### src/rtl/wb_pwm_multi_if.sv
// Wishbone B4 pipelined bus bundle for wb_pwm_multi.
// Signals: wb_stb, wb_we, wb_adr, wb_dat_i (master->slave); wb_dat_o, wb_ack, wb_stall (slave->master).
interface wb_pwm_multi_if #(
    parameter int ADDR_WIDTH = 5
);
    logic                  wb_stb;
    logic                  wb_we;
    logic [ADDR_WIDTH-1:0] wb_adr;
    logic [31:0]           wb_dat_i;
    logic [31:0]           wb_dat_o;
    logic                  wb_ack;
    logic                  wb_stall;

    modport master (
        output wb_stb, wb_we, wb_adr, wb_dat_i,
        input  wb_dat_o, wb_ack, wb_stall
    );

    modport slave (
        input  wb_stb, wb_we, wb_adr, wb_dat_i,
        output wb_dat_o, wb_ack, wb_stall
    );
endinterface

### src/rtl/wb_pwm_multi.sv
// wb_pwm_multi: multi-channel PWM, shared prescaler and period counter, Wishbone slave.
// Ports: clk, rst (sync, active-high), wb (slave modport), pwm_out[CHANNELS-1:0].
module wb_pwm_multi #(
    parameter int CHANNELS       = 4,
    parameter int WIDTH          = 8,
    parameter int PRESCALE_WIDTH = 16,
    parameter int ADDR_WIDTH     = 5
) (
    input  logic                clk,
    input  logic                rst,
    wb_pwm_multi_if.slave       wb,
    output logic [CHANNELS-1:0] pwm_out
);
    logic                           en_q, en_d;
    logic [CHANNELS-1:0]            pol_q, pol_d;
    logic [PRESCALE_WIDTH-1:0]      psc_val_q, psc_val_d;
    logic [WIDTH-1:0]               top_sh_q, top_sh_d;
    logic [CHANNELS-1:0][WIDTH-1:0] duty_sh_q, duty_sh_d;
    logic [WIDTH-1:0]               top_act_q, top_act_d;
    logic [CHANNELS-1:0][WIDTH-1:0] duty_act_q, duty_act_d;
    logic [PRESCALE_WIDTH-1:0]      psc_q, psc_d;
    logic [WIDTH-1:0]               cnt_q, cnt_d;
    logic [CHANNELS-1:0]            pwm_q, pwm_d;
    logic                           ack_q, ack_d;
    logic [31:0]                    dat_o_q, dat_o_d;

    int unsigned adr;
    logic        wr_en;
    logic        rd_en;
    logic [31:0] rdata;
    logic        tick;
    logic        wrap;
    logic        unused_dat;

    assign unused_dat = ^wb.wb_dat_i;

    // Register file: writes and read mux
    always_comb begin
        adr       = 32'(wb.wb_adr);
        wr_en     = wb.wb_stb && wb.wb_we;
        rd_en     = wb.wb_stb && !wb.wb_we;
        en_d      = en_q;
        pol_d     = pol_q;
        psc_val_d = psc_val_q;
        top_sh_d  = top_sh_q;
        duty_sh_d = duty_sh_q;
        rdata     = '0;

        if (wr_en) begin
            unique case (adr)
                32'd0: begin
                    en_d  = wb.wb_dat_i[0];
                    pol_d = wb.wb_dat_i[8 +: CHANNELS];
                end
                32'd1: psc_val_d = wb.wb_dat_i[PRESCALE_WIDTH-1:0];
                32'd2: top_sh_d = wb.wb_dat_i[WIDTH-1:0];
                default: begin
                    for (int i = 0; i < CHANNELS; i++) begin
                        if (adr == 32'(4 + i)) begin
                            duty_sh_d[i] = wb.wb_dat_i[WIDTH-1:0];
                        end
                    end
                end
            endcase
        end

        unique case (adr)
            32'd0: begin
                rdata[0]            = en_q;
                rdata[8 +: CHANNELS] = pol_q;
            end
            32'd1: rdata[PRESCALE_WIDTH-1:0] = psc_val_q;
            32'd2: rdata[WIDTH-1:0] = top_sh_q;
            32'd3: rdata[WIDTH-1:0] = cnt_q;
            default: begin
                for (int i = 0; i < CHANNELS; i++) begin
                    if (adr == 32'(4 + i)) begin
                        rdata[WIDTH-1:0] = duty_sh_q[i];
                    end
                end
            end
        endcase

        ack_d   = wb.wb_stb;
        dat_o_d = rd_en ? rdata : '0;
    end

    // Prescaler, period counter, shadow commit and outputs
    always_comb begin
        // >= so that lowering P below the running psc wraps on the next cycle
        tick       = en_q && (psc_q >= psc_val_q);
        wrap       = tick && (cnt_q >= top_act_q);
        psc_d      = psc_q;
        cnt_d      = cnt_q;
        top_act_d  = top_act_q;
        duty_act_d = duty_act_q;

        if (!en_q) begin
            psc_d      = '0;
            cnt_d      = '0;
            top_act_d  = top_sh_q;
            duty_act_d = duty_sh_q;
        end else begin
            psc_d = tick ? '0 : psc_q + PRESCALE_WIDTH'(1);
            if (tick) begin
                cnt_d = wrap ? '0 : cnt_q + WIDTH'(1);
            end
            // Uses the shadow value before this cycle's write, so a write
            // landing on the wrap cycle waits for the following wrap.
            if (wrap) begin
                top_act_d  = top_sh_q;
                duty_act_d = duty_sh_q;
            end
        end

        for (int i = 0; i < CHANNELS; i++) begin
            pwm_d[i] = en_q ? ((duty_act_q[i] > cnt_q) ^ pol_q[i]) : pol_q[i];
        end
    end

    always_ff @(posedge clk) begin
        if (rst) begin
            en_q       <= 1'b0;
            pol_q      <= '0;
            psc_val_q  <= '0;
            top_sh_q   <= '0;
            duty_sh_q  <= '0;
            top_act_q  <= '0;
            duty_act_q <= '0;
            psc_q      <= '0;
            cnt_q      <= '0;
            pwm_q      <= '0;
            ack_q      <= 1'b0;
            dat_o_q    <= '0;
        end else begin
            en_q       <= en_d;
            pol_q      <= pol_d;
            psc_val_q  <= psc_val_d;
            top_sh_q   <= top_sh_d;
            duty_sh_q  <= duty_sh_d;
            top_act_q  <= top_act_d;
            duty_act_q <= duty_act_d;
            psc_q      <= psc_d;
            cnt_q      <= cnt_d;
            pwm_q      <= pwm_d;
            ack_q      <= ack_d;
            dat_o_q    <= dat_o_d;
        end
    end

    assign wb.wb_ack   = ack_q;
    assign wb.wb_dat_o = dat_o_q;
    assign wb.wb_stall = 1'b0;
    assign pwm_out     = pwm_q;
endmodule

### src/flat_wrapper.sv
// flat-port wrapper written by rule: the top's interface ports become plain ports
module wb_pwm_multi_flat 
#(
    parameter int CHANNELS       = 4,
    parameter int WIDTH          = 8,
    parameter int PRESCALE_WIDTH = 16,
    parameter int ADDR_WIDTH     = 5
)
  (clk, rst, pwm_out, wb_wb_stb, wb_wb_we, wb_wb_adr, wb_wb_dat_i, wb_wb_dat_o, wb_wb_ack, wb_wb_stall);
  wb_pwm_multi_if #(.ADDR_WIDTH(ADDR_WIDTH)) wb_i ();
  input  logic clk;
  input  logic rst;
  output logic [CHANNELS-1:0] pwm_out;
  input wire logic [$bits(wb_i.wb_stb)-1:0] wb_wb_stb;
  input wire logic [$bits(wb_i.wb_we)-1:0] wb_wb_we;
  input wire logic [$bits(wb_i.wb_adr)-1:0] wb_wb_adr;
  input wire logic [$bits(wb_i.wb_dat_i)-1:0] wb_wb_dat_i;
  output wire logic [$bits(wb_i.wb_dat_o)-1:0] wb_wb_dat_o;
  output wire logic [$bits(wb_i.wb_ack)-1:0] wb_wb_ack;
  output wire logic [$bits(wb_i.wb_stall)-1:0] wb_wb_stall;
  assign wb_i.wb_stb = wb_wb_stb;
  assign wb_i.wb_we = wb_wb_we;
  assign wb_i.wb_adr = wb_wb_adr;
  assign wb_i.wb_dat_i = wb_wb_dat_i;
  assign wb_wb_dat_o = wb_i.wb_dat_o;
  assign wb_wb_ack = wb_i.wb_ack;
  assign wb_wb_stall = wb_i.wb_stall;
  wb_pwm_multi #(.CHANNELS(CHANNELS), .WIDTH(WIDTH), .PRESCALE_WIDTH(PRESCALE_WIDTH), .ADDR_WIDTH(ADDR_WIDTH)) u_core (.clk(clk), .rst(rst), .wb(wb_i), .pwm_out(pwm_out));
endmodule
### config.mk
export PLATFORM = asap7
export DESIGN_NAME = wb_pwm_multi_flat
export DESIGN_NICKNAME = d
export VERILOG_FILES = /design/src/rtl/wb_pwm_multi_if.sv /design/src/rtl/wb_pwm_multi.sv /design/src/flat_wrapper.sv
export SDC_FILE = /design/constraint.sdc
export NUM_CORES = 1
export LEC_CHECK = 0
export ABC_AREA = 1
export BUFFER_PORTS_ARGS = -buffer_cell BUFx2_ASAP7_75t_R
export CORE_MARGIN = 1
export CORE_UTILIZATION = 50
export CORNER = BC
export CTS_CLUSTER_DIAMETER = 25
export DETAILED_ROUTE_END_ITERATION = 10
export PLACE_DENSITY = 0.7
export SYNTH_ARGS = -nofsm -noshare
export SYNTH_HDL_FRONTEND = slang
export SYNTH_SLANG_ARGS = --single-unit
### constraint.sdc
# times in ps, capacitances in fF
create_clock -name clk -period 600 [get_ports clk]
set_clock_uncertainty 15 [all_clocks]
set_input_delay 30 -clock clk [delete_from_list [all_inputs] [get_ports clk]]
set_output_delay 30 -clock clk [all_outputs]
set_load 5 [all_outputs]
==> results.md, run 1 <==
- The type of the worst setup path is reg -> reg.
- The number of setup violations in the final report is 0.
- The average size of a mapped cell is 0.129 sq um.
- The count of final max-slew check failures is 0.
- For the worst flop-to-flop path, the logic depth is 10.
- Among the stages of the critical path, the cell type that occurs most often is OAI21x1.
- The static leakage power is 90.9 nW.
- Static timing analysis puts the maximum clock frequency at 2.48 GHz.
- The final total power is 0.790 mW.
- Dividing total power by cell area gives a power density of 5780 nW/um^2.
- The final layout contains 1087 nets.
- Together, buffers and inverters on the worst path number 2.
- Of the synthesized area, sequential elements account for 0.345.
- Pin placement for this block handled 79 I/O pins.
- The run finished with clean final reports.
- Cell internal power was estimated by the tool at about 0.57 mW.
- The number of buffers inserted by post-CTS setup repair is 0.
- The type of element capturing the critical path is a register.
- The minimum period implied by the final worst setup slack is 403 ps.
- Row generation in the floorplan step produced 57 rows.
- Routability-driven placement finished with a final weighted congestion of 0.554.
- The total via count after detailed routing is 8100.
- The register bit count reported by yosys is roughly 150.
- The total instance count after detailed placement is between 1k and 1.5k.
- The number of antenna diodes in the final layout is 0.
- Relative to the synthesized area, the layout overhead comes to 10.5%.
- The number of warning messages in the yosys log is 1.
- The number of hold buffers added after CTS was 63.
- The number of hold violations in the final report is 0.
- The critical path goes through INVx11 > OAI22x1 > AOI21x1 > OAI21x1 > AOI21x1 > OAI21x1 > OAI21x1 > BUFx6f > AND2x4 > NOR2x2.
- The largest driver fanout on the critical path is 63.
- The worst path arrival time is 442 ps.
- The maximum number of pins on one net before global-route repair is 64.
- The first global-routing pass estimated between 3000 and 4000 um of wire.
- The share of total power dissipated in sequential elements is 0.471.
- The setup TNS after final layout is 0 ps.
- The full die area is 314 sq um.
- For this run, the total global-route usage over all layers was measured as 0.0927.
- The launching instance or port of the critical path is u_core.cnt_q[1].
- For this run, the leading register cell type out of synthesis is DFFHQNx1.
- The clock network fraction of design power is 0.463.
- Setup repair after global routing left no endpoint under its margin.
- Among all stages on the critical path, the largest delay is contributed by DFFHQNx1.
- After detailed routing, the number of remaining DRC violations is 0.
- In this design, the largest share of critical-path delay is due to compound AO/OA/AOI/OAI gates.
- In this run the critical register-to-register path is captured at u_core.duty_act_q[24].
- The most critical setup path has its endpoint at u_core.duty_act_q[24].
- The library cells used most frequently in the layout, excluding fill and tap cells, are INVx1 (153), DFFHQNx1 (146), NAND2x1 (132).
- In this run the tool buffered the top-level ports with 45 buffer cells.
- The classification of the worst-slack hold path is in -> reg.
- After floorplanning, the core was sized to cover 241 sq um.
- TritonCTS built the clock tree.
- The cell area after synthesis is 124 sq um.
- Setup slack on the worst reg-to-reg path comes out at 197 ps.
- The critical path depth is 10.
- The worst path setup slack after routing is between 150 and 200 ps.
- The clock net in this run drives a total of ~150 sinks.
- The critical path startpoint category is a register.
- The maximum count of clock buffers along a single path is 2.
- The switching part of the total power is 0.274.
- At the worst endpoint, the required time is 640 ps.
- The first detailed-routing pass ran for 4 iterations.
- The total grt overflow is 0.
- Synthesis instantiated 38 different standard cells from the library.
- The number of violations reported at the end of detailed-routing iteration 0 is ~210.
- The number of maximum-capacitance violations is 0.
- Measured against its own limit, the worst slew margin works out to 0.326.
- The filler cells instantiated in the layout total 1213.
- Counting flops with an async set or reset pin after synthesis yields a share of 0.
- The routed design has 2380 um of wire.
- The die is 17.7 um tall.
- The peak per-stage delay on the critical path is 87 ps.
- The total number of H-tree levels is 4.
- The worst reg2reg path startpoint is u_core.cnt_q[1].
- The clock-pin slew of the registers on the worst-case setup and hold paths is approximately 16 ps.
- The initial utilization of the core area, before any placement, comes to 0.513.
- The worst-case setup slack after placement is 204 ps.
- The half-perimeter wire length of the detailed placement result is about 1700 um.
- The analysis attributes to net switching a power of 0.216 mW.
- The fraction of final layout cells with drive strength greater than 1 is 0.344.
- The clock latency on the worst-skew pair is 65 ps.
- The final critical-path share of the clock period is 0.671.
- The die is 17.7 um wide.
- The peak ir drop on the vdd network is 2.36 mV.
- The library cell used most frequently in the layout, excluding fill and tap cells, is INVx1.
- The count of nets left with antenna violations once routing finished came out at 0.
- Synthesis produced ~960 cells.
- The transition time of the tightest slew-check pin is between 200 and 250 ps.
- Buffers inserted during clock tree synthesis total 17.
- The number of global-route vias before repair is just over 7k.
- The non-filler instance count after layout is 1173.
- After detailed routing, the number of vias per cell comes to 6.91.
- Post-CTS repair changed the size of 0 cells.
- The tree is rooted in a BUFx4.
- Of the total power, combinational logic draws 0.066.
- The average detailed-routed wire length per instance is 2.03 um.
worst min-delay path, stage by stage:
cell	delay, ps
BUFx2	10
BUFx2	12
BUFx2	18
OA211x2	23
power by group through the flow:
stage,combinational (mW),clock (mW),sequential (mW)
4_1_cts,0.0514,0.367,0.372
3_3_place_gp,0.0440,0,0.384
5_1_grt,0.0545,0.379,0.371
2_1_floorplan,0.0381,0,0.384
6_report,0.0525,0.366,0.372
3_5_place_dp,0.0441,0,0.384
routing by layer:
layer | GRT usage | routed length [um]
M6 | 0 | 0
M3 | 0.180 | 1140
M5 | 0.0244 | 60
M7 | 0 | 0
M4 | 0.0199 | 153
M2 | 0.228 | 1020
worst min-delay path by stage:
stage	from	end	slack, ps	cells after the start
floorplan	wb_wb_stb	u_core.wb.wb_ack	17	1
global placement	u_core.psc_q[15]	u_core.psc_q[15]	28	1
detailed placement	u_core.psc_q[15]	u_core.psc_q[15]	29	1
CTS	wb_wb_dat_i[4]	u_core.duty_sh_q[20]	0.02	4
global route	wb_wb_dat_i[3]	u_core.duty_sh_q[19]	0.8	4
finish	wb_wb_dat_i[3]	u_core.duty_sh_q[19]	3	4
area by class of cell:
type                       count  area [sq um]  area share
clock buffer                  18          3.48      0.0255
clock inverter                14          3.08      0.0225
sequential                   146          42.6       0.312
timing repair buffer         113          8.33      0.0610
tie                           17         0.744     0.00545
tap                          114          3.32      0.0244
inverter                     162          7.44      0.0545
multi-input combinational    589          67.5       0.495
cell usage after synthesis, types with 20 or more instances:
cell / count / area [sq um]
AND2x4: 40 / 5.83
AND3x1: 32 / 2.80
AOI21x1: 42 / 4.90
AOI22x1: 20 / 2.92
BUFx2: 41 / 2.99
DFFHQNx1: 146 / 42.6
INVx1: 154 / 6.74
NAND2x1: 132 / 11.5
NOR2x1: 41 / 3.59
NOR2x2: 42 / 6.12
OA211x2: 65 / 7.58
OAI21x1: 60 / 7.00
registers in the layout (all words and copies together), names as in the netlist:
register,cells
u_core.pol_q,4
u_core.top_sh_q,8
u_core.psc_val_q,16
u_core.duty_act_q,32
u_core.pwm_out,4
u_core.duty_sh_q,32
u_core.psc_q,16
u_core.wb.wb_dat_o,16
u_core.cnt_q,8
u_core.top_act_q,8
u_core.wb.wb_ack,1
u_core.en_q,1
cells by family (layout without fill, tap and decap cells):
family | count (synthesis) | after routing | synth area share
buf+inv | 223 | 307 | 0.108
flops | 146 | 146 | 0.345
simple gates | 328 | 328 | 0.283
fa+ha+maj | 11 | 11 | 0.0117
xor+xnor | 25 | 25 | 0.0327
compound gates | 225 | 225 | 0.219
other cells | 1 | 17 | 0.000354
metrics by stage:
stage	util	instance area, sq um	hold slack, ps
3_5_place_dp	0.519	125	28.7
3_3_place_gp	0.519	125	28.4
2_1_floorplan	-	124	17.2
5_1_grt	0.566	137	0.768
4_1_cts	0.566	136	0.0206
6_report	0.566	137	3.13
Note: power is estimated with default switching activity, not from simulation.
==> run 2: changes to the inputs <==
--- a/config.mk
+++ b/config.mk
@@ -5,14 +5,14 @@
 export SDC_FILE = /design/constraint.sdc
 export NUM_CORES = 1
 export LEC_CHECK = 0
-export ABC_AREA = 1
+export ABC_AREA = 0
 export BUFFER_PORTS_ARGS = -buffer_cell BUFx2_ASAP7_75t_R
 export CORE_MARGIN = 1
 export CORE_UTILIZATION = 50
 export CORNER = BC
 export CTS_CLUSTER_DIAMETER = 25
 export DETAILED_ROUTE_END_ITERATION = 10
-export PLACE_DENSITY = 0.7
+export PLACE_DENSITY = 0.71
 export SYNTH_ARGS = -nofsm -noshare
 export SYNTH_HDL_FRONTEND = slang
 export SYNTH_SLANG_ARGS = --single-unit
==> constraint.sdc (replaced) <==
# times in ps, capacitances in fF
create_clock -name clk -period 385 [get_ports clk]
set_clock_uncertainty 15 [all_clocks]
set_input_delay 19.25 -clock clk [delete_from_list [all_inputs] [get_ports clk]]
set_output_delay 19.25 -clock clk [all_outputs]
set_load 5 [all_outputs]
==> run 2 against run 1 <==
Critical endpoint is now u_core.duty_act_q[25]. Largest cell class unchanged. Flip-flop and latch count is the same. Clock power increased by 66%. Area after synthesis decreased by 12%. First-iteration DRC count rose by 40%. Critical path type unchanged.
==> results.md, run 2 <==
- The number of buffer cells added on primary ports was 45 (unchanged).
- The number of buffers added by the clock tree synthesis step was 17 (unchanged).
- The static leakage power is 79.6 nW (-12%).
- The number of buffers inserted by post-CTS setup repair is 0 (unchanged).
- By area the synthesized netlist is led by DFFHQNx1 (39%), OA211x2 (13%), NAND2x1 (6.7%).
- The wire length of the first global-routing pass is 3580 um (-3.4%).
- The relative max-transition margin is 0.381 (+0.0549).
- The number of warning messages in the yosys log is 1 (unchanged).
- The area share of the largest cell type after synthesis is 0.393 (+0.0484).
- The transition time of the tightest slew-check pin was 198 ps (-17.6 ps).
- The average size of a mapped cell is 0.140 sq um (+8.4%).
- The number of nets at the end of the flow is 909 (-16%).
- The maximum count of clock buffers along a single path is 2 (unchanged).
- The half-perimeter wire length of the detailed placement result is 1630 um (-2.7%).
- In the layout the commonest cells are DFFHQNx1 (146), BUFx2 (125), OA211x2 (124).
- The largest driver fanout on the critical path is 23 (-63%).
- The library cell with the largest summed area after synthesis is DFFHQNx1.
- The total number of H-tree levels is 4 (unchanged).
- The M3 layer usage reported by global route is 0.208 (+0.0287).
- The count of different cell masters after synthesis is 39 (+2.6%).
- The fraction of final layout cells with drive strength greater than 1 is 0.476 (+0.132).
- The register bit count reported by yosys is 146 (unchanged).
- The final critical-path share of the clock period came to 0.839 (+0.168).
- The clock latency on the worst-skew pair is 64 ps (about the same).
- The number of sinks driven by the clock tree is 146 (unchanged).
- The signal on the critical path passes through XNOR2x2 > AND4x1 > AND5x1 > OA221x2 > NOR3x1 > BUFx3 > OA211x2 > AOI211x1.
- The die outline width came to 16.7 um (-5.6%).
- The post-synthesis cell count is 776 (-19%).
- The largest registers in the layout are u_core.duty_act_q: 32 flops, u_core.duty_sh_q: 32 flops.
- The maximum number of pins on one net before global-route repair came to 62 (-3.1%).
- The critical path startpoint category is a register.
- The run finished with clean final reports.
- The clock-pin slew of the registers on the worst-case setup and hold paths came to 13 ps (-3 ps).
- The number of maximum-capacitance violations is 0 (unchanged).
- The classification of the worst-slack hold path is in -> reg.
- The highest clock rate is 3.10 GHz (+25%).
- The count of nets left with antenna violations after detail routing is 0 (unchanged).
- The number of setup violations in the final report was 0 (unchanged).
- The worst hold slack was 3.33 ps (+0.198 ps).
- The total power density per cell area came to 10300 nW/um^2 (+79%).
- The routability congestion estimate from global placement is 0.582 (+5.0%).
- The number of violations reported at the end of detailed-routing iteration 0 is 298 (+40%).
- The detail-routed via count per cell was 7.85 (+14%).
- The first-pass detailed-route iteration total is 4 (unchanged).
- Tracing the worst setup path back leads to its startpoint at u_core.psc_q[13].
- The main flop type after synthesis is DFFHQNx1.
- The initial core utilization is 0.506 (-0.00674).
- The fraction of synthesis flops using an asynchronous set or reset pin is 0 (unchanged).
- The total routing usage reported by global routing came to 0.0994 (+0.00672).
- The M4 track utilization from global routing is 0.0292 (+0.00924).
- From synthesis to final layout, the design area changed by 12.7%.
- The peak ir drop on the vdd network is 4.37 mV (+85%).
- The worst path setup slack after routing came to 62.1 ps (-135 ps).
- The worst-case setup slack after placement is 69.5 ps (-134 ps).
- The TritonCTS clock tree is done.
- The most frequent standard cell in the layout excluding fill and tap cells is DFFHQNx1.
- The total via count after detailed routing came to 7765 (-4.1%).
- The busiest metal layer after global routing is M2.
- The post-detailed-route DRC marker count is 0 (unchanged).
- The routed wire length is 2270 um (-4.4%).
- The row count is 54 (-5.3%).
- The number of global-route vias before repair is 7172 (-0.68%).
- The count of instances resized after the clock tree is built is 0 (unchanged).
- The total grt overflow is 0 (unchanged).
- The worst path arrival time is 355 ps (-87 ps).
- The setup TNS after final layout came to 0 ps (unchanged).
- The peak per-stage delay on the critical path was 52 ps (-35 ps).
- The core area was 214 sq um (-11%).
- The highest-delay cell along the critical path is DFFHQNx1.
- The overall die height was 16.7 um (-5.6%).
- The most common cell in the synthesized netlist is DFFHQNx1.
- The cell sitting at the root of the clock tree is a BUFx4.
- The number of hold violations in the final report is 0 (unchanged).
- The worst register-to-register path begins at u_core.psc_q[13].
- The average detailed-routed wire length per instance is 2.30 um (+13%).
- The type of element capturing the critical path is a register.
- The minimum period implied by the final worst setup slack came to 323 ps (-79.6 ps).
- The boundary pin count is 79 (unchanged).
- The required time of the critical path is 417 ps (-223 ps).
- The cell area after synthesis is 108 sq um (-12%).
- The global-route track usage on M2 came to 0.220 (-0.00804).
- The startpoint of the most critical hold path is wb_wb_dat_i[6].
- The count of final max-slew check failures is 0 (unchanged).
- The full die area is 279 sq um (-11%).
- The sequential cell area fraction in the yosys report is 0.393 (+0.0484).
- In the synthesized netlist, the cells that appear most often are DFFHQNx1 (146), OA211x2 (124), NAND2x1 (83).
- Setup repair after global routing left no endpoint under its margin.
- The setup path with the least slack is of type reg -> reg.
- The number of antenna repair diodes is 0 (unchanged).
==> run 2: area by class of cell <==
cell class              count  area (sq um)
fillers                   999          92.1
well taps                 108          3.15
flip-flops and latches    146          42.6
inverters                  67          2.95
multi-input cells         486          57.2
clock inverters             8         0.744
tie cells                  17         0.744
clock buffers              24          4.86
repair buffers            133          9.90
==> run 2: worst paths after layout <==
check	to	slack [ps]	cells after the start
min reg2reg	u_core.duty_act_q[3]	27	1
max	u_core.duty_act_q[25]	62	8
min	u_core.top_sh_q[6]	3	5
max reg2reg	u_core.duty_act_q[25]	62	8
==> run 2: cells by family (layout without fill, tap and decap cells) <==
group,Yosys count,in the layout,share of synthesized area
flip-flops,146,146,0.393
AO/OA/AOI/OAI,259,259,0.325
AND/OR/NAND/NOR,205,205,0.171
adder cells (fa/ha/maj),5,5,0.00606
buffers and inverters,143,232,0.0787
other,1,17,0.000404
XOR/XNOR,17,17,0.0252
==> run 2: per-stage QoR <==
stage	utilization	instance area (sq um)	std cells	power, mW
2_1_floorplan	-	109	792	0.649
3_3_place_gp	0.517	111	879	0.657
3_5_place_dp	0.517	111	879	0.658
4_1_cts	0.570	122	989	1.27
5_1_grt	0.570	122	989	1.29
6_report	0.570	122	989	1.26
==> run 2: timing repair <==
item,CTS,global route
hold buffers,78,0
hold endpoints to repair,104,0
endpoints found under the setup margin,0,0
==> run 2: critical path, delay by kind of cell (launching register included) <==
| family | cells | cell delay, ps |
|---|---|---|
| buf+inv | 1 | 43 |
| simple gates | 3 | 101 |
| xor+xnor | 1 | 27 |
| compound gates | 3 | 61 |
| flops | 1 | 52 |
==> run 2: metal layers <==
metal / routed length, um / vias up
M4: 202 / 72
M5: 64 / 0
M7: 0 / -
M2: 845 / 4267
M1: - / 2985
M3: 1160 / 441
M6: 0 / 0
==> run 2: report_power, final <==
part | switching [mW] | internal (mW)
clock | 0.244 | 0.365
combinational | 0.0458 | 0.0285
sequential | 0.00336 | 0.577
